This design was run with a modified .lib file in place of the original IHP SG13G2 PDK's. Gate delays, capacitances and power were changed (see the excerpt below), so these are not the results of the original IHP SG13G2. The PDK's .lef, .gds and wire RC files are unchanged.

--- src/rtl/counter_holder_adder_pkg.sv ---
// Shared definitions for the counter/holder/adder datapath: select encoding,
// the mode enumeration and the default result width.
package counter_holder_adder_pkg;

    localparam int DEFAULT_WIDTH = 3;

    localparam logic [1:0] SEL_ADD   = 2'b00;
    localparam logic [1:0] SEL_COUNT = 2'b01;
    localparam logic [1:0] SEL_HOLD  = 2'b10;
    localparam logic [1:0] SEL_DOWN  = 2'b11;

    typedef enum logic [1:0] {
        MODE_ADD   = SEL_ADD,
        MODE_COUNT = SEL_COUNT,
        MODE_HOLD  = SEL_HOLD,
        MODE_DOWN  = SEL_DOWN
    } mode_e;

    // The select bus maps one-to-one onto the mode encoding.
    function automatic mode_e sel_to_mode(input logic [1:0] sel);
        return mode_e'(sel);
    endfunction

endpackage

--- src/rtl/counter_holder_adder_next.sv ---
// Combinational next-value logic for the accumulator. All arithmetic wraps
// modulo 2^WIDTH; the adder carry-out is intentionally dropped.
module counter_holder_adder_next
    import counter_holder_adder_pkg::*;
#(
    parameter int WIDTH = DEFAULT_WIDTH
) (
    input  mode_e            mode,
    input  logic [WIDTH-1:0] acc,
    input  logic [WIDTH-1:0] a,
    input  logic [WIDTH-1:0] b,
    output logic [WIDTH-1:0] next_acc
);

    localparam logic [WIDTH-1:0] ONE = {{(WIDTH-1){1'b0}}, 1'b1};

    // Select the next accumulator value for the current mode.
    always_comb begin
        next_acc = acc;
        case (mode)
            MODE_ADD:   next_acc = a + b;
            MODE_COUNT: next_acc = acc + ONE;
            MODE_HOLD:  next_acc = acc;
            MODE_DOWN:  next_acc = acc - ONE;
            default:    next_acc = 'x;
        endcase
    end

endmodule

--- src/rtl/counter_holder_adder.sv ---
// Registered 3-bit (by default) add / count-up / hold / count-down datapath.
// The top holds only the accumulator register and its synchronous reset;
// dout is driven straight from the register, so there is no input-to-output
// combinational path.
module counter_holder_adder
    import counter_holder_adder_pkg::*;
#(
    parameter int WIDTH = DEFAULT_WIDTH
) (
    input  logic             clk,
    input  logic             rst,
    input  logic [1:0]       select,
    input  logic [WIDTH-1:0] a,
    input  logic [WIDTH-1:0] b,
    output logic [WIDTH-1:0] dout
);

    logic [WIDTH-1:0] acc_q;
    logic [WIDTH-1:0] acc_d;
    mode_e            mode;

    assign mode = sel_to_mode(select);

    counter_holder_adder_next #(
        .WIDTH (WIDTH)
    ) u_next (
        .mode     (mode),
        .acc      (acc_q),
        .a        (a),
        .b        (b),
        .next_acc (acc_d)
    );

    // Accumulator register; reset has priority over every mode.
    always_ff @(posedge clk) begin
        if (rst) begin
            acc_q <= '0;
        end else begin
            acc_q <= acc_d;
        end
    end

    assign dout = acc_q;

endmodule

--- config.mk ---
export PLATFORM = ihp-sg13g2
export DESIGN_NAME = counter_holder_adder
export DESIGN_NICKNAME = d
export VERILOG_FILES = /design/src/rtl/counter_holder_adder_pkg.sv /design/src/rtl/counter_holder_adder_next.sv /design/src/rtl/counter_holder_adder.sv
export SDC_FILE = /design/constraint.sdc
export NUM_CORES = 1
export LEC_CHECK = 0
export BUFFER_PORTS_ARGS = -buffer_cell sg13g2_buf_2
export CAP_MARGIN = 20
export CORE_AREA = 25 25 88 91
export CTS_BUF_LIST = sg13g2_buf_4 sg13g2_buf_8
export CTS_CLUSTER_SIZE = 5
export DETAILED_ROUTE_END_ITERATION = 8
export DIE_AREA = 0 0 113 116
export LIB_FILES = /design/modified/sg13g2_stdcell_typ_1p20V_25C.lib
export PLACE_DENSITY = 0.39
export SLEW_MARGIN = 10
export SYNTH_ARGS = -nofsm -noshare
export SYNTH_HDL_FRONTEND = slang
export SYNTH_HIERARCHICAL = 1
export SYNTH_SLANG_ARGS = --single-unit
export TNS_END_PERCENT = 50
--- constraint.sdc ---
create_clock -name clk -period 1.1 [get_ports clk]
set_input_delay 0.22 -clock clk [delete_from_list [all_inputs] [get_ports clk]]
set_output_delay 0.22 -clock clk [all_outputs]
set_load 0.02 [all_outputs]
--- ihp-sg13g2_excerpts/config.mk ---
# Excerpt of ihp-sg13g2/config.mk
# A value set with ?= is a default, which the design's own settings replace.
export DONT_USE_CELLS += \
sg13g2_lgcp_1 \
sg13g2_sighold \
sg13g2_slgcp_1 \
sg13g2_dfrbp_2
export IO_PLACER_V ?= Metal2
export IO_PLACER_H ?= Metal3
export MIN_ROUTING_LAYER    ?= Metal2
export MAX_ROUTING_LAYER    ?= Metal5
--- ihp-sg13g2_excerpts/tech.lef ---
# Excerpt of ihp-sg13g2/lef/sg13g2_tech.lef
LAYER Metal2
  TYPE ROUTING ;
  DIRECTION VERTICAL ;
  PITCH 0.48 ;
  WIDTH 0.20 ;
END Metal2
LAYER Metal3
  TYPE ROUTING ;
  DIRECTION HORIZONTAL ;
  PITCH 0.42 ;
  WIDTH 0.20 ;
END Metal3
LAYER Metal4
  TYPE ROUTING ;
  DIRECTION VERTICAL ;
  PITCH 0.48 ;
  WIDTH 0.20 ;
END Metal4
LAYER Metal5
  TYPE ROUTING ;
  DIRECTION HORIZONTAL ;
  PITCH 0.42 ;
  WIDTH 0.20 ;
END Metal5
# Excerpt of ihp-sg13g2/lef/sg13g2_stdcell.lef
SITE CoreSite
  CLASS CORE ;
  SIZE 0.48 BY 3.78 ;
END CoreSite
--- ihp-sg13g2_excerpts/setRC.tcl ---
# Excerpt of ihp-sg13g2/setRC.tcl
# Resistance in kohm and capacitance in pF, per um of wire. Final timing uses extracted values instead.
set_layer_rc -layer Metal2 -resistance 2.53519E-03 -capacitance 1.69121E-04
set_layer_rc -layer Metal3 -resistance 1.54329E-03 -capacitance 1.82832E-04
set_layer_rc -layer Metal4 -resistance 6.31424E-04 -capacitance 1.66454E-04
set_layer_rc -layer Metal5 -resistance 6.84051E-04 -capacitance 8.57431E-05
set_wire_rc -signal -resistance 2.07259E-03 -capacitance 1.73072E-04
set_wire_rc -clock -resistance 2.48603E-03 -capacitance 1.44812E-04
--- ihp-sg13g2_excerpts/modified/cells.lib ---
/* modified .lib (not the original values) */
/* An excerpt, not the whole library; the values are the modified ones that the flow read. It holds,
   for a selection of cell families, the type with the most total area after synthesis (run 1). It
   also covers part of the worst setup path after layout (run 1). Delay tables are given for some
   arcs of that path, cut to the rows and columns near its slews and loads. Where several tables fit
   an arc's edges, the slowest sets its delay; tables that set no delay on this path are left out.
   Further tables are examples, with their first few index points only. Other cells, attributes and
   tables are omitted. */
/* /design/modified/sg13g2_stdcell_typ_1p20V_25C.lib (modified) */
library (sg13g2_stdcell_typ_1p20V_25C) {
  delay_model : table_lookup;
  capacitive_load_unit (1,pf);
  leakage_power_unit : "1pW";
  time_unit : "1ns";
  voltage_unit : "1V";
  nom_voltage : 1.2;
  power_lut_template (POWER_7x7ds1) {
    variable_1 : input_transition_time;
    variable_2 : total_output_net_capacitance;
  }
  lu_table_template (TIMING_DELAY_7x7ds1) {
    variable_1 : input_net_transition;
    variable_2 : total_output_net_capacitance;
  }
  power_lut_template (passive_POWER_7x1ds1) {
    variable_1 : input_transition_time;
  }
  cell (sg13g2_a22oi_1) {
    area : 10.8486;
    cell_leakage_power : 130.533;
    pin (Y) {
      direction : "output";
      function : "!((A1*A2)+(B1*B2))";
      max_capacitance : 0.3;
      timing () {
        related_pin : "A1";
        timing_sense : negative_unate;
        timing_type : combinational;
        when : "(A2 * B1)";
        cell_fall (TIMING_DELAY_7x7ds1) {
          index_1 ("0.0186, 0.0966");
          index_2 ("0.001, 0.0234");
          values ( \
            "0.0551661, 0.173191", \
            "0.0943469, 0.225319" \
          );
        }
      }
    }
    pin (A1) {
      direction : "input";
      capacitance : 0.00443816;
    }
    pin (A2) {
      direction : "input";
      capacitance : 0.00442684;
    }
    pin (B1) {
      direction : "input";
      capacitance : 0.00434415;
    }
    pin (B2) {
      direction : "input";
      capacitance : 0.00431201;
    }
  }
  cell (sg13g2_and2_1) {
    area : 9.072;
    cell_leakage_power : 105.96;
    pin (X) {
      direction : "output";
      function : "(A*B)";
      max_capacitance : 0.3;
      timing () {
        related_pin : "A";
        timing_sense : positive_unate;
        timing_type : combinational;
        cell_rise (TIMING_DELAY_7x7ds1) {
          index_1 ("0.0186, 0.0966, 0.174");
          index_2 ("0.001, 0.0234, 0.039");
          values ( \
            "0.0662975, 0.135082, 0.178785", \
            "0.0984872, 0.168245, 0.211872", \
            "0.119611, 0.190195, 0.234048" \
          );
        }
      }
    }
    pin (A) {
      direction : "input";
      capacitance : 0.0032799;
    }
    pin (B) {
      direction : "input";
      capacitance : 0.00327159;
    }
  }
  cell (sg13g2_buf_1) {
    area : 7.2576;
    pin (X) {
      direction : "output";
      function : "A";
      max_capacitance : 0.3;
      timing () {
        related_pin : "A";
        timing_sense : positive_unate;
        timing_type : combinational;
        cell_rise (TIMING_DELAY_7x7ds1) {
          index_1 ("0.0966, 0.174");
          index_2 ("0.001, 0.0234, 0.039");
          values ( \
            "0.0779958, 0.140274, 0.181302", \
            "0.0975607, 0.160532, 0.201482" \
          );
        }
      }
    }
    pin (A) {
      direction : "input";
      capacitance : 0.00230866;
    }
  }
  cell (sg13g2_dfrbpq_1) {
    area : 48.9888;
    cell_leakage_power : 270.573;
    pin (Q) {
      direction : "output";
      function : "IQ";
      max_capacitance : 0.3;
      timing () {
        related_pin : "CLK";
        timing_sense : non_unate;
        timing_type : rising_edge;
        cell_rise (TIMING_DELAY_7x7ds1) {
          index_1 ("0.0186, 0.0966");
          index_2 ("0.0234, 0.039, 0.0648");
          values ( \
            "0.217125, 0.259575, 0.330007", \
            "0.254508, 0.297071, 0.367153" \
          );
        }
      }
    }
    pin (CLK) {
      direction : "input";
      capacitance : 0.00296356;
      internal_power () {
        rise_power (passive_POWER_7x1ds1) {
          index_1 ("0.0186, 0.0966, 0.174");
          values ( \
            "0.0117096, 0.0113001, 0.0113281" \
          );
        }
      }
    }
    pin (D) {
      direction : "input";
      capacitance : 0.00151899;
    }
    pin (RESET_B) {
      direction : "input";
      capacitance : 0.00544273;
    }
    ff (IQ,IQN) {
      clear : "RESET_B'";
      clocked_on : "CLK";
      next_state : "D";
    }
  }
  cell (sg13g2_nand2_1) {
    area : 7.2576;
    cell_leakage_power : 54.4346;
    pin (Y) {
      direction : "output";
      function : "!(A*B)";
      max_capacitance : 0.3;
      internal_power () {
        related_pin : "B";
        rise_power (POWER_7x7ds1) {
          index_1 ("0.0186, 0.0966");
          index_2 ("0.001, 0.0234, 0.039");
          values ( \
            "0.00249359, 0.0026822, 0.00265065", \
            "0.00229858, 0.00250818, 0.00251482" \
          );
        }
      }
    }
    pin (A) {
      direction : "input";
      capacitance : 0.00357855;
    }
    pin (B) {
      direction : "input";
      capacitance : 0.00369287;
    }
  }
  cell (sg13g2_nand3_1) {
    area : 9.072;
    pin (Y) {
      direction : "output";
      function : "!(A*B*C)";
      max_capacitance : 0.3;
      timing () {
        related_pin : "C";
        timing_sense : negative_unate;
        timing_type : combinational;
        cell_rise (TIMING_DELAY_7x7ds1) {
          index_1 ("0.0186, 0.0966, 0.174");
          index_2 ("0.001, 0.0234");
          values ( \
            "0.0404887, 0.123703", \
            "0.0796621, 0.180074", \
            "0.102271, 0.226005" \
          );
        }
      }
    }
    pin (A) {
      direction : "input";
      capacitance : 0.00357091;
    }
    pin (B) {
      direction : "input";
      capacitance : 0.00373177;
    }
    pin (C) {
      direction : "input";
      capacitance : 0.00369417;
    }
  }
  cell (sg13g2_nor2b_1) {
    area : 9.072;
    cell_leakage_power : 96.3909;
    pin (Y) {
      direction : "output";
      function : "!(A+!B_N)";
      max_capacitance : 0.3;
      timing () {
        related_pin : "B_N";
        timing_sense : positive_unate;
        timing_type : combinational;
        cell_rise (TIMING_DELAY_7x7ds1) {
          index_1 ("0.0186, 0.0966, 0.174");
          index_2 ("0.001, 0.0234");
          values ( \
            "0.0783608, 0.221487", \
            "0.114918, 0.258314", \
            "0.138418, 0.282011" \
          );
        }
      }
      internal_power () {
        related_pin : "B_N";
        rise_power (POWER_7x7ds1) {
          index_1 ("0.0186, 0.0966");
          index_2 ("0.001, 0.0234, 0.039");
          values ( \
            "0.00497706, 0.00516785, 0.00515422", \
            "0.00486341, 0.00510762, 0.00521449" \
          );
        }
      }
    }
    pin (A) {
      direction : "input";
      capacitance : 0.00298195;
    }
    pin (B_N) {
      direction : "input";
      capacitance : 0.00231125;
    }
  }
  cell (sg13g2_o21ai_1) {
    area : 9.072;
    cell_leakage_power : 55.7216;
    pin (Y) {
      direction : "output";
      function : "!((A1+A2)*B1)";
      max_capacitance : 0.3;
      timing () {
        related_pin : "A1";
        timing_sense : negative_unate;
        timing_type : combinational;
        cell_rise (TIMING_DELAY_7x7ds1) {
          index_1 ("0.0186, 0.0966, 0.174");
          index_2 ("0.001, 0.0234, 0.039");
          values ( \
            "0.0868939, 0.290715, 0.430279", \
            "0.123953, 0.332842, 0.472774", \
            "0.148049, 0.368895, 0.509339" \
          );
        }
      }
    }
    pin (A1) {
      direction : "input";
      capacitance : 0.00367499;
    }
    pin (A2) {
      direction : "input";
      capacitance : 0.00364125;
    }
    pin (B1) {
      direction : "input";
      capacitance : 0.0034985;
    }
  }
  cell (sg13g2_or3_1) {
    area : 12.7008;
    cell_leakage_power : 85.3461;
    pin (X) {
      direction : "output";
      function : "(A+B+C)";
      max_capacitance : 0.3;
      timing () {
        related_pin : "A";
        timing_sense : positive_unate;
        timing_type : combinational;
        cell_rise (TIMING_DELAY_7x7ds1) {
          index_1 ("0.0186, 0.0966, 0.174");
          index_2 ("0.001, 0.0234");
          values ( \
            "0.0832778, 0.170534", \
            "0.13602, 0.223785", \
            "0.171878, 0.261052" \
          );
        }
      }
    }
    pin (A) {
      direction : "input";
      capacitance : 0.00376163;
    }
    pin (B) {
      direction : "input";
      capacitance : 0.00366506;
    }
    pin (C) {
      direction : "input";
      capacitance : 0.00348447;
    }
  }
  cell (sg13g2_tiehi) {
    area : 7.2576;
    cell_leakage_power : 45.8722;
    pin (L_HI) {
      direction : "output";
      function : "1";
    }
  }
  cell (sg13g2_xor2_1) {
    area : 14.5152;
    cell_leakage_power : 83.1677;
    pin (X) {
      direction : "output";
      function : "(A^B)";
      max_capacitance : 0.3;
      timing () {
        related_pin : "B";
        timing_sense : positive_unate;
        timing_type : combinational;
        when : "!A";
        cell_rise (TIMING_DELAY_7x7ds1) {
          index_1 ("0.0186, 0.0966, 0.174");
          index_2 ("0.001, 0.0234, 0.039");
          values ( \
            "0.0868362, 0.235883, 0.338972", \
            "0.123164, 0.27473, 0.378692", \
            "0.147863, 0.299517, 0.403467" \
          );
        }
      }
    }
    pin (A) {
      direction : "input";
      capacitance : 0.00810083;
    }
    pin (B) {
      direction : "input";
      capacitance : 0.00724121;
    }
  }
}
# results with the modified .lib
# Cells and area after synthesis (run 1), for the excerpt's cell types
# synth_cells_by_type
cell_type	n	total_area_um2
dfrbpq_1	3	147.0
nor2b_1	6	54.4
nand2_1	7	50.8
xor2_1	3	43.5
a22oi_1	4	43.4
o21ai_1	3	27.2
nand3_1	2	18.1
or3_1	1	12.7
and2_1	1	9.1
tiehi	1	7.3
types not in the excerpt (7)	10	107.0
total	41	520.6

# Cell delays on the worst setup path of the routed design (run 1)
# Loads are pin plus wire capacitance. Wire resistance can move a delay away from a plain table lookup.
# layout_path_start
path_type	reg-to-reg
launch_clock_arrival_ns	0.1412
# layout_path_arcs
cell_type	pins	edge_in_out	wire_delay_in_ns	input_transition_ns	fanout	load_pF	arc_delay_ns	t_out_ns
dfrbpq_1	CLK to Q	rise to rise	0.0000	0.0235	5	0.0243	0.2218	0.3630
buf_1	A to X	rise to rise	0.0005	0.1026	4	0.0222	0.1384	0.5018
xor2_1	B to X	rise to rise	0.0002	0.0923	1	0.0053	0.1504	0.6525
a22oi_1	A1 to Y	rise to fall	0.0000	0.0852	1	0.0059	0.1168	0.7692
nand3_1	C to Y	fall to rise	0.0001	0.0911	1	0.0046	0.0928	0.8621
nor2b_1	B_N to Y	rise to rise	0.0000	0.0663	1	0.0019	0.1063	0.9685
# layout_capture
arrival_time_ns	0.9685
required_time_ns	1.1249
setup_slack_ns	0.1564

# results with the modified .lib
==> results of run 1 <==
## layer usage
metal	vias to the layer above	global-route usage, %	share of wire (%)
Metal4	0	0	0
Metal5	-	0	0
Metal1	183	-	-
Metal2	129	4.501	61
Metal3	0	1.988	39
## metrics by stage
stage	power [mW]	setup WS, ns
2_1_floorplan	0.2509	0.1039
3_3_place_gp	0.2920	0.04291
3_5_place_dp	0.2924	0.04291
4_1_cts	0.4432	0.1462
5_1_grt	0.4640	0.01941
6_report	0.4397	0.1563
## cells in the mapped netlist
| master | number |
|---|---|
| sg13g2_a21o_1 | 1 |
| sg13g2_a22oi_1 | 4 |
| sg13g2_and2_1 | 1 |
| sg13g2_dfrbpq_1 | 3 |
| sg13g2_nand2_1 | 7 |
| sg13g2_nand2b_1 | 2 |
| sg13g2_nand3_1 | 2 |
| sg13g2_nand3b_1 | 1 |
| sg13g2_nand4_1 | 1 |
| sg13g2_nor2_1 | 2 |
| sg13g2_nor2b_1 | 6 |
| sg13g2_nor3_1 | 1 |
| sg13g2_o21ai_1 | 3 |
| sg13g2_or3_1 | 1 |
| sg13g2_tiehi | 1 |
| sg13g2_xnor2_1 | 2 |
| sg13g2_xor2_1 | 3 |
## layout make-up
cell class	count	area, sq um
clock inverters	1	5.443
tie cells	3	21.77
multi-input cells	37	366.5
flip-flops and latches	3	147.0
repair buffers	14	123.4
clock buffers	3	43.55
fillers	312	3302
## report_power, final
| part | switching (mW) | internal (mW) |
|---|---|---|
| Combinational | 0.0503 | 0.0592 |
| Clock | 0.0396 | 0.110 |
| Sequential | 0.0100 | 0.170 |
## worst paths after layout
| check | slack (ns) | to | depth (start not counted) | start |
|---|---|---|---|---|
| worst max-delay path | 0.16 | dout[1] | 5 | dout[1] |
| worst min-delay path | 0.20 | dout[2] | 2 | rst |
| worst max register to register | 0.16 | dout[1] | 5 | dout[1] |
| worst min register to register | 0.54 | dout[2] | 3 | dout[0] |
## kinds of logic (layout without fill, tap and decap cells)
family                    count (synthesis)  after routing  share of synthesized area, %
other                                     1              3                         1.394
xor gates and xnor gates                  5              5                         13.94
and+or+nand+nor                          24             24                         40.43
buffers and inverters                     0             18                             0
AOI/OAI and AO/OA                         8              8                         16.00
DFF                                       3              3                         28.23
## placed cells by master, fill, tap and decap left out, types with 2 or more instances in the layout
master and instances:
sg13g2_buf_2 12, sg13g2_xnor2_1 2, sg13g2_dfrbpq_1 3, sg13g2_nor2b_1 6
sg13g2_o21ai_1 3, sg13g2_nand2_1 7, sg13g2_a22oi_1 4, sg13g2_nand2b_1 2
sg13g2_xor2_1 3, sg13g2_nand3_1 2, sg13g2_tiehi 3, sg13g2_buf_4 3
sg13g2_buf_1 2, sg13g2_nor2_1 2
==> flow_metrics.env, run 1 <==
export IMPL_path_buf_inv=1
export IMPL_floorplan_die_height_um=116
export IMPL_clk_insertion_delay_late_ns=0.14
export IMPL_cp_data_arrival_time_ns=0.97
export IMPL_well_tap_count=0
export IMPL_synth_cell_type_count=17
export IMPL_post_route_cell_area_sq_um=707.6
export IMPL_metal3_length_um=510
export IMPL_dr_pass1_iters=2
export IMPL_worstMarginPinSlew_ns=0.1586
export IMPL_warning_count_from_the_yosys_run=4
export IMPL_cts_resized=0
export IMPL_syn_std_cell_area_sq_um=520.7
export IMPL_detailed_place_area_sq_um=658.6
export IMPL_fin_setup_tns_ns=0
export IMPL_final_setup_skew_ns=0.003370
export IMPL_dp_cells=57
export IMPL_initial_core_util_pct=12.99
export IMPL_synth_area_leaders="sg13g2_dfrbpq_1 28%, sg13g2_nor2b_1 10%, sg13g2_nand2_1 9.8%"
export IMPL_drv_fanout=0
export IMPL_clockBufferDepth=2
export IMPL_port_buffers=12
export IMPL_power_leakage_nw=161.3
export IMPL_cts_root_buf="sg13g2_buf_4"
export IMPL_timing_hold_worst_class="input pin to flip-flop"
export IMPL_drt_iter0_drc=35
export IMPL_synth_top_area_share_pct=28.23
export IMPL_drt_metal2_wl_um=796
export IMPL_std_cell_rows=17
export IMPL_metal4WireLength_um=0
export IMPL_synthesis_instances=41
export IMPL_finalHoldWorstSlack_ns=0.2028
export IMPL_fmax_mhz=1060
export IMPL_post_synth_cell_area_avg_sq_um=12.70
export IMPL_worst_setup_path_type="flip-flop to flip-flop"
export IMPL_rsz0062_at_grt="no"
export IMPL_cp_required_ns=1.12
export IMPL_total_die_area_sq_um=13110
export IMPL_post_route_util_pct=17.65
export IMPL_run_status="complete, no violations"
export IMPL_number_of_buffers_inserted_by_hold_repair_at_cts=0
export IMPL_grt_pass1_wl_mm=2.152
export IMPL_cp_slowest_stage_delay_ns=0.22
export IMPL_routed_via_density=5.115
export IMPL_start_kind="flip-flop"
export IMPL_grt_pass1_vias=332
export IMPL_synth_seq_area_share_pct=28.23
export IMPL_hold_violations=0
export IMPL_htree_levels=1
export IMPL_number_of_routed_nets_with_antenna_violations=0
export IMPL_crit_chain="buf_1 -> xor2_1 -> a22oi_1 -> nand3_1 -> nor2b_1"
export IMPL_kind_of_end_point_of_the_critical_path="flip-flop"
export IMPL_num_antenna_cells=0
export IMPL_wl_per_cell_um=21.43
export IMPL_gp_congestion=0.4818
export IMPL_finalNetCount=72
export IMPL_fp_coreArea_sq_um=4010
export IMPL_sum_of_overflow_across_all_layers_after_global_routing=0
export IMPL_max_ffs_per_register=3
export IMPL_synth_top_cell_by_area="sg13g2_dfrbpq_1"
export IMPL_io_pin_count=13
export IMPL_path_delay_family="flip-flops"
export IMPL_instances_no_fill=61
export IMPL_final_period_utilization_pct=85.79
export IMPL_number_of_antenna_violations_at_the_first_check_in_global_routing=0
export IMPL_vdd_ir_drop_max_v=0.0008904
export IMPL_drt_total_wl_mm=1.307
export IMPL_setup_viol_count_final=0
export IMPL_grt_start_max_net_pins=9
export IMPL_cts_clk_slew_worst_paths_ns=0.03
export IMPL_hpwl_mm=1.101
export IMPL_cts_setup_buffers=0
export IMPL_via_count=312
export IMPL_flow_area_growth_from_synthesis_pct=35.89
export IMPL_drive_above_1_share_pct=24.59
export IMPL_grt_total_usage_pct=1.558
export IMPL_minimum_clock_period_ns=0.9437
export IMPL_clock_sinks=3
export IMPL_route_detailed_drc=0
export IMPL_report_final_slew_viol_count=0
export IMPL_dieWidth_um=113
export IMPL_critical_path_slowest_cell="sg13g2_dfrbpq_1"
export IMPL_numCtsBuffers=3
export IMPL_crit_fanout=5
export IMPL_max_cap_violations=0
export IMPL_ys_ff_latch=3
export IMPL_slew_hr_pct=93.67
export IMPL_clock_tree_from_tritoncts="built"
export IMPL_power_density_nw_per_um2=621.4
Note: power is estimated with default switching activity, not from simulation.
==> run 2: changes to the inputs <==
PLACE_DENSITY = unset   (was 0.39)
PLACE_DENSITY_LB_ADDON = 0.3   (was unset)
# results with the modified .lib
==> run 2 against run 1 <==
  * Fmax shrank 3.4%
  * Die area is the same
  * Critical path depth is the same
  * Utilization grew 0.36 points
  * Cell count grew 3.3%
  * Combinational power is essentially flat
  * Clock skew shrank 0.0018 ns
  * Setup slack lost 0.033 ns
  * Final area grew 2.1%
  * Largest cell class unchanged
==> flow_metrics.env, run 2 (synthesis results as in run 1) <==
export IMPL_total_die_area_sq_um=13110
export IMPL_clockBufferDepth=2
export IMPL_fin_ws_ns=0.1229
export IMPL_max_cap_violations=0
export IMPL_clock_sinks=3
export IMPL_drt_iter0_drc=25
export IMPL_dieWidth_um=113
export IMPL_finalHoldWorstSlack_ns=0.2072
export IMPL_number_of_antenna_violations_at_the_first_check_in_global_routing=0
export IMPL_fillerInstances=312
export IMPL_crit_chain="buf_1 -> nor3_1 -> o21ai_1 -> nand4_1 -> nor2b_1"
export IMPL_report_final_slew_viol_count=0
export IMPL_gp_congestion=0.4712
export IMPL_grt_start_max_net_pins=9
export IMPL_layout_common_cells="12 x sg13g2_buf_2, 7 x sg13g2_nand2_1, 6 x sg13g2_nor2b_1"
export IMPL_drt_total_wl_mm=1.318
export IMPL_layout_commonest_cell="sg13g2_buf_2"
export IMPL_cts_clk_slew_worst_paths_ns=0.03
export IMPL_cts_root_buf="sg13g2_buf_4"
export IMPL_power_leakage_nw=160.2
export IMPL_cp_data_arrival_time_ns=1.01
export IMPL_max_ffs_per_register=3
export IMPL_port_buffers=12
export IMPL_path_buf_inv=1
export IMPL_dp_cells=59
export IMPL_grt_total_usage_pct=1.589
export IMPL_fin_setup_tns_ns=0
export IMPL_setup_viol_count_final=0
export IMPL_number_of_buffers_inserted_by_hold_repair_at_cts=0
export IMPL_dr_pass1_iters=4
export IMPL_io_pin_count=13
export IMPL_cts_setup_buffers=0
export IMPL_kind_of_end_point_of_the_critical_path="flip-flop"
export IMPL_std_cell_rows=17
export IMPL_cts_resized=0
export IMPL_fp_coreArea_sq_um=4010
export IMPL_fin_total_pwr_mw=0.4385
export IMPL_critical_path_slowest_cell="sg13g2_dfrbpq_1"
export IMPL_drv_fanout=0
export IMPL_routed_via_density=5.079
export IMPL_finalNetCount=74
export IMPL_final_period_utilization_pct=88.83
export IMPL_final_setup_skew_ns=0.001585
export IMPL_vdd_ir_drop_max_v=0.0006017
export IMPL_grt_pass1_vias=342
export IMPL_grt_pass1_wl_mm=2.174
export IMPL_drive_above_1_share_pct=23.81
export IMPL_route_detailed_drc=0
export IMPL_hold_violations=0
export IMPL_floorplan_die_height_um=116
export IMPL_wl_per_cell_um=20.92
export IMPL_cp_slowest_stage_delay_ns=0.21
export IMPL_run_status="complete, no violations"
export IMPL_clk_insertion_delay_late_ns=0.14
export IMPL_flow_area_growth_from_synthesis_pct=38.68
export IMPL_sum_of_overflow_across_all_layers_after_global_routing=0
export IMPL_well_tap_count=0
export IMPL_start_kind="flip-flop"
export IMPL_clock_tree_from_tritoncts="built"
export IMPL_timing_hold_worst_class="input pin to flip-flop"
export IMPL_worstMarginPinSlew_ns=0.1524
export IMPL_number_of_routed_nets_with_antenna_violations=0
export IMPL_pre_cts_ws_ns=0.04650
export IMPL_numCtsBuffers=3
export IMPL_worst_setup_path_type="flip-flop to flip-flop"
export IMPL_crit_fanout=5
export IMPL_fmax_mhz=1023
export IMPL_power_density_nw_per_um2=607.3
export IMPL_num_antenna_cells=0
export IMPL_initial_core_util_pct=12.99
export IMPL_hpwl_mm=1.142
export IMPL_cp_required_ns=1.13
export IMPL_minimum_clock_period_ns=0.9771
export IMPL_via_count=320
export IMPL_instances_no_fill=63
export IMPL_slew_hr_pct=93.92
export IMPL_path_delay_family="simple AND/OR/NAND/NOR gates"
export IMPL_htree_levels=1
export IMPL_rsz0062_at_grt="no"
-- run 2: power by group --
part	switching [mW]	total [mW]	internal, mW
sequential	0.00913	0.180	0.170
combinational	0.0513	0.112	0.0605
clock	0.0371	0.147	0.110
total	0.0976	0.439	0.341
-- run 2: worst paths after layout --
kind                 from      end  slack [ns]  depth (start not counted)
hold / removal        rst  dout[2]        0.21                          2
setup reg to reg  dout[1]  dout[2]        0.12                          5
hold reg to reg   dout[0]  dout[2]        0.53                          3
setup / recovery  dout[1]  dout[2]        0.12                          5
-- run 2: stage by stage --
stage	instance area [sq um]	utilization (%)
after floorplan	535.2	-
after global placement	673.1	16.79
after detailed placement	673.1	16.79
after CTS	722.1	18.01
after global routing	722.1	18.01
final	722.1	18.01
-- run 2: cell type report --
class                      instances  area, sq um  share of cell area (%)
clock buffer                       3        43.55                   6.030
clock inverter                     1        5.443                  0.7538
multi-input combinational         37        366.5                   50.75
sequential                         3        147.0                   20.35
tie                                3        21.77                   3.015
timing repair buffer              16        137.9                   19.10
-- run 2: metal layers --
metal / part of all wire (%) / global-route usage, % / vias up / wire (um)
Metal1: - / - / 184 / -
Metal2: 70 / 5.063 / 134 / 927
Metal3: 29 / 1.652 / 2 / 383
Metal4: 0.53 / 0 / 0 / 7
Metal5: 0 / 0 / - / 0
==> run 3: changes to the inputs <==
SYNTH_HIERARCHICAL = unset   (was 1)
# results with the modified .lib
==> run 3 against run 2 <==
  * Area after synthesis up 9.8%
  * Critical path depth stayed put
  * Clock skew is 0.0013 ns lower
  * Count of clock-buffer cells in the layout stayed put
  * Global-route usage fell by 0.094 points
  * Final area decreased by 1.3%
  * Via count decreased by 6.9%
==> flow_metrics.env, run 3 <==
export IMPL_post_synth_cell_area_avg_sq_um=14.29
export IMPL_drt_iter0_drc=58
export IMPL_drv_fanout=0
export IMPL_fp_coreArea_sq_um=4010
export IMPL_total_die_area_sq_um=13110
export IMPL_pwr_share_seq_pct=41.6
export IMPL_grt_total_usage_pct=1.495
export IMPL_vdd_ir_drop_max_v=0.005690
export IMPL_synth_commonest_cells="4 x sg13g2_a21oi_1, 4 x sg13g2_xnor2_1, 3 x sg13g2_dfrbpq_1, 3 x sg13g2_inv_1, 3 x sg13g2_nor2_1"
export IMPL_worst_setup_path_type="flip-flop to flip-flop"
export IMPL_min_to="dout[0]"
export IMPL_synth_main_ff_cell="sg13g2_dfrbpq_1"
export IMPL_rsz0062_at_grt="no"
export IMPL_synth_top_area_share_pct=25.72
export IMPL_crit_reg2reg_launch="dout[1]"
export IMPL_dieWidth_um=113
export IMPL_syn_std_cell_area_sq_um=571.5
export IMPL_synthesis_instances=40
export IMPL_clockBufferDepth=2
export IMPL_final_setup_skew_ns=0.0002993
export IMPL_kind_of_end_point_of_the_critical_path="flip-flop"
export IMPL_crit_fanout=5
export IMPL_cts_setup_buffers=0
export IMPL_drive_above_1_share_pct=27.12
export IMPL_synth_compound_gate_area_share_pct=20.31
export IMPL_floorplan_die_height_um=116
export IMPL_cp_data_arrival_time_ns=0.95
export IMPL_fin_setup_tns_ns=0
export IMPL_htree_levels=1
export IMPL_worstMarginPinSlew_ns=0.1493
export IMPL_setup_viol_count_final=0
export IMPL_clock_power_share_pct=33.4
export IMPL_power_density_nw_per_um2=607.6
export IMPL_via_count=298
export IMPL_clock_sinks=3
export IMPL_hold_violations=0
export IMPL_fillerInstances=304
export IMPL_timing_hold_worst_class="input pin to flip-flop"
export IMPL_dr_pass1_iters=2
export IMPL_report_final_slew_viol_count=0
export IMPL_ys_ff_latch=3
export IMPL_source_of_the_worst_hold_timing_path="rst"
export IMPL_synth_area_mux_share_pct=3.175
export IMPL_synth_comb_area_leader="simple AND/OR/NAND/NOR gates"
export IMPL_port_buffers=12
export IMPL_number_of_buffers_inserted_by_hold_repair_at_cts=0
export IMPL_cp_required_ns=1.11
export IMPL_power_switching_mw=0.09515
export IMPL_switching_fraction_of_total_power_pct=21.96
export IMPL_layout_common_cells="12 x sg13g2_buf_2, 4 x sg13g2_inv_1, 4 x sg13g2_a21oi_1, 4 x sg13g2_xnor2_1"
export IMPL_numCtsBuffers=3
export IMPL_final_period_utilization_pct=85.22
export IMPL_initial_core_util_pct=14.25
export IMPL_yosys_area_share_simple_pct=26.04
export IMPL_clk_insertion_delay_late_ns=0.14
export IMPL_synth_seq_area_share_pct=25.72
export IMPL_std_cell_rows=17
export IMPL_synth_top_cell_by_area="sg13g2_dfrbpq_1"
export IMPL_hpwl_mm=1.115
export IMPL_route_detailed_drc=0
export IMPL_comb_power_share_pct=25.0
export IMPL_finalNetCount=70
export IMPL_drt_total_wl_mm=1.258
export IMPL_io_pin_count=13
export IMPL_num_antenna_cells=0
export IMPL_layout_commonest_cell="sg13g2_buf_2"
export IMPL_instance_count_along_the_most_critical_hold_path=2
export IMPL_gp_congestion=0.4738
export IMPL_clock_tree_from_tritoncts="built"
export IMPL_cts_resized=0
export IMPL_grt_pass1_vias=308
export IMPL_grt_pass1_wl_mm=1.994
export IMPL_cts_root_buf="sg13g2_buf_4"
export IMPL_synth_area_leaders="sg13g2_dfrbpq_1 26%, sg13g2_xnor2_1 10%, sg13g2_buf_16 7.9%"
export IMPL_well_tap_count=0
export IMPL_routed_via_density=5.051
export IMPL_worst_r2r_setup_slack_ns=0.16
export IMPL_cts_clk_slew_worst_paths_ns=0.02
export IMPL_worstRegToRegCells=5
export IMPL_warning_count_from_the_yosys_run=1
export IMPL_sum_of_overflow_across_all_layers_after_global_routing=0
export IMPL_number_of_routed_nets_with_antenna_violations=0
export IMPL_number_of_antenna_violations_at_the_first_check_in_global_routing=0
export IMPL_synth_cell_type_count=20
export IMPL_max_ffs_per_register=3
export IMPL_r2r_end="dout[1]"
export IMPL_synthXorXnorAreaFrac_pct=12.70
export IMPL_post_route_util_pct=17.78
export IMPL_slew_hr_pct=94.05
export IMPL_fmax_mhz=1067
export IMPL_wl_per_cell_um=21.32
export IMPL_grt_start_max_net_pins=7
export IMPL_minimum_clock_period_ns=0.9374
export IMPL_run_status="complete, no violations"
export IMPL_int_pwr_mw=0.3379
export IMPL_start_kind="flip-flop"
export IMPL_power_leakage_nw=161.2
export IMPL_flow_area_growth_from_synthesis_pct=24.76
export IMPL_max_cap_violations=0
run 3: layout make-up:
cell class,instances,area [sq um],area share (%)
Timing Repair Buffer,14,123.4,17.30
Multi-Input combinational cell,32,355.6,49.87
Sequential cell,3,147.0,20.61
Clock buffer,3,43.55,6.107
Inverter,3,16.33,2.290
Clock inverter,1,5.443,0.7634
Tie cell,3,21.77,3.053
run 3: stage by stage:
| stage | hold slack, ns | power [mW] | cells | area (sq um) | worst slack, ns |
|---|---|---|---|---|---|
| 2_1_floorplan | 0.2773 | 0.2586 | 42 | 586.1 | 0.1303 |
| 3_5_place_dp | 0.3679 | 0.2912 | 55 | 664.1 | 0.05993 |
| 6_report | 0.2185 | 0.4332 | 59 | 713.1 | 0.1626 |
| 5_1_grt | 0.2291 | 0.4607 | 59 | 713.1 | 0.05208 |
| 3_3_place_gp | 0.3657 | 0.2899 | 55 | 664.1 | 0.06900 |
| 4_1_cts | 0.2179 | 0.4400 | 59 | 713.1 | 0.1498 |
run 3: power groups by stage:
stage	Clock [mW]	Combinational [mW]	Sequential, mW
2_1_floorplan	0	0.0695	0.189
3_3_place_gp	0	0.108	0.182
3_5_place_dp	0	0.109	0.182
4_1_cts	0.150	0.110	0.181
5_1_grt	0.158	0.121	0.182
6_report	0.145	0.108	0.180
run 3: logic make-up after synthesis:
kind of cell,after synthesis
AO/OA/AOI/OAI,11
XOR/XNOR,5
buffers and inverters,4
flip-flops,3
multiplexers,1
other,1
AND/OR/NAND/NOR,15
run 3: worst max-delay path: stages, from the launching register on:
cell	delay, ns
sg13g2_dfrbpq_1	0.17
sg13g2_buf_1	0.12
sg13g2_nand2b_1	0.14
sg13g2_o21ai_1	0.15
sg13g2_a21oi_1	0.13
sg13g2_a21oi_1	0.11
run 3: how the worst max path moves through the flow:
stage	startpoint	to	slack, ns
finish	dout[1]	dout[1]	0.16
detailed placement	select[1]	dout[1]	0.06
global route	dout[1]	dout[2]	0.05
CTS	dout[1]	dout[1]	0.15
floorplan	dout[1]	dout[2]	0.13
global placement	b[0]	dout[2]	0.07
run 3: per-layer routing:
layer / global-route usage (%) / vias to the layer above / routed length [um]
Metal5: 0 / - / 0
Metal4: 0 / 0 / 0
Metal3: 2.380 / 0 / 591
Metal2: 3.727 / 121 / 666
Metal1: - / 177 / -
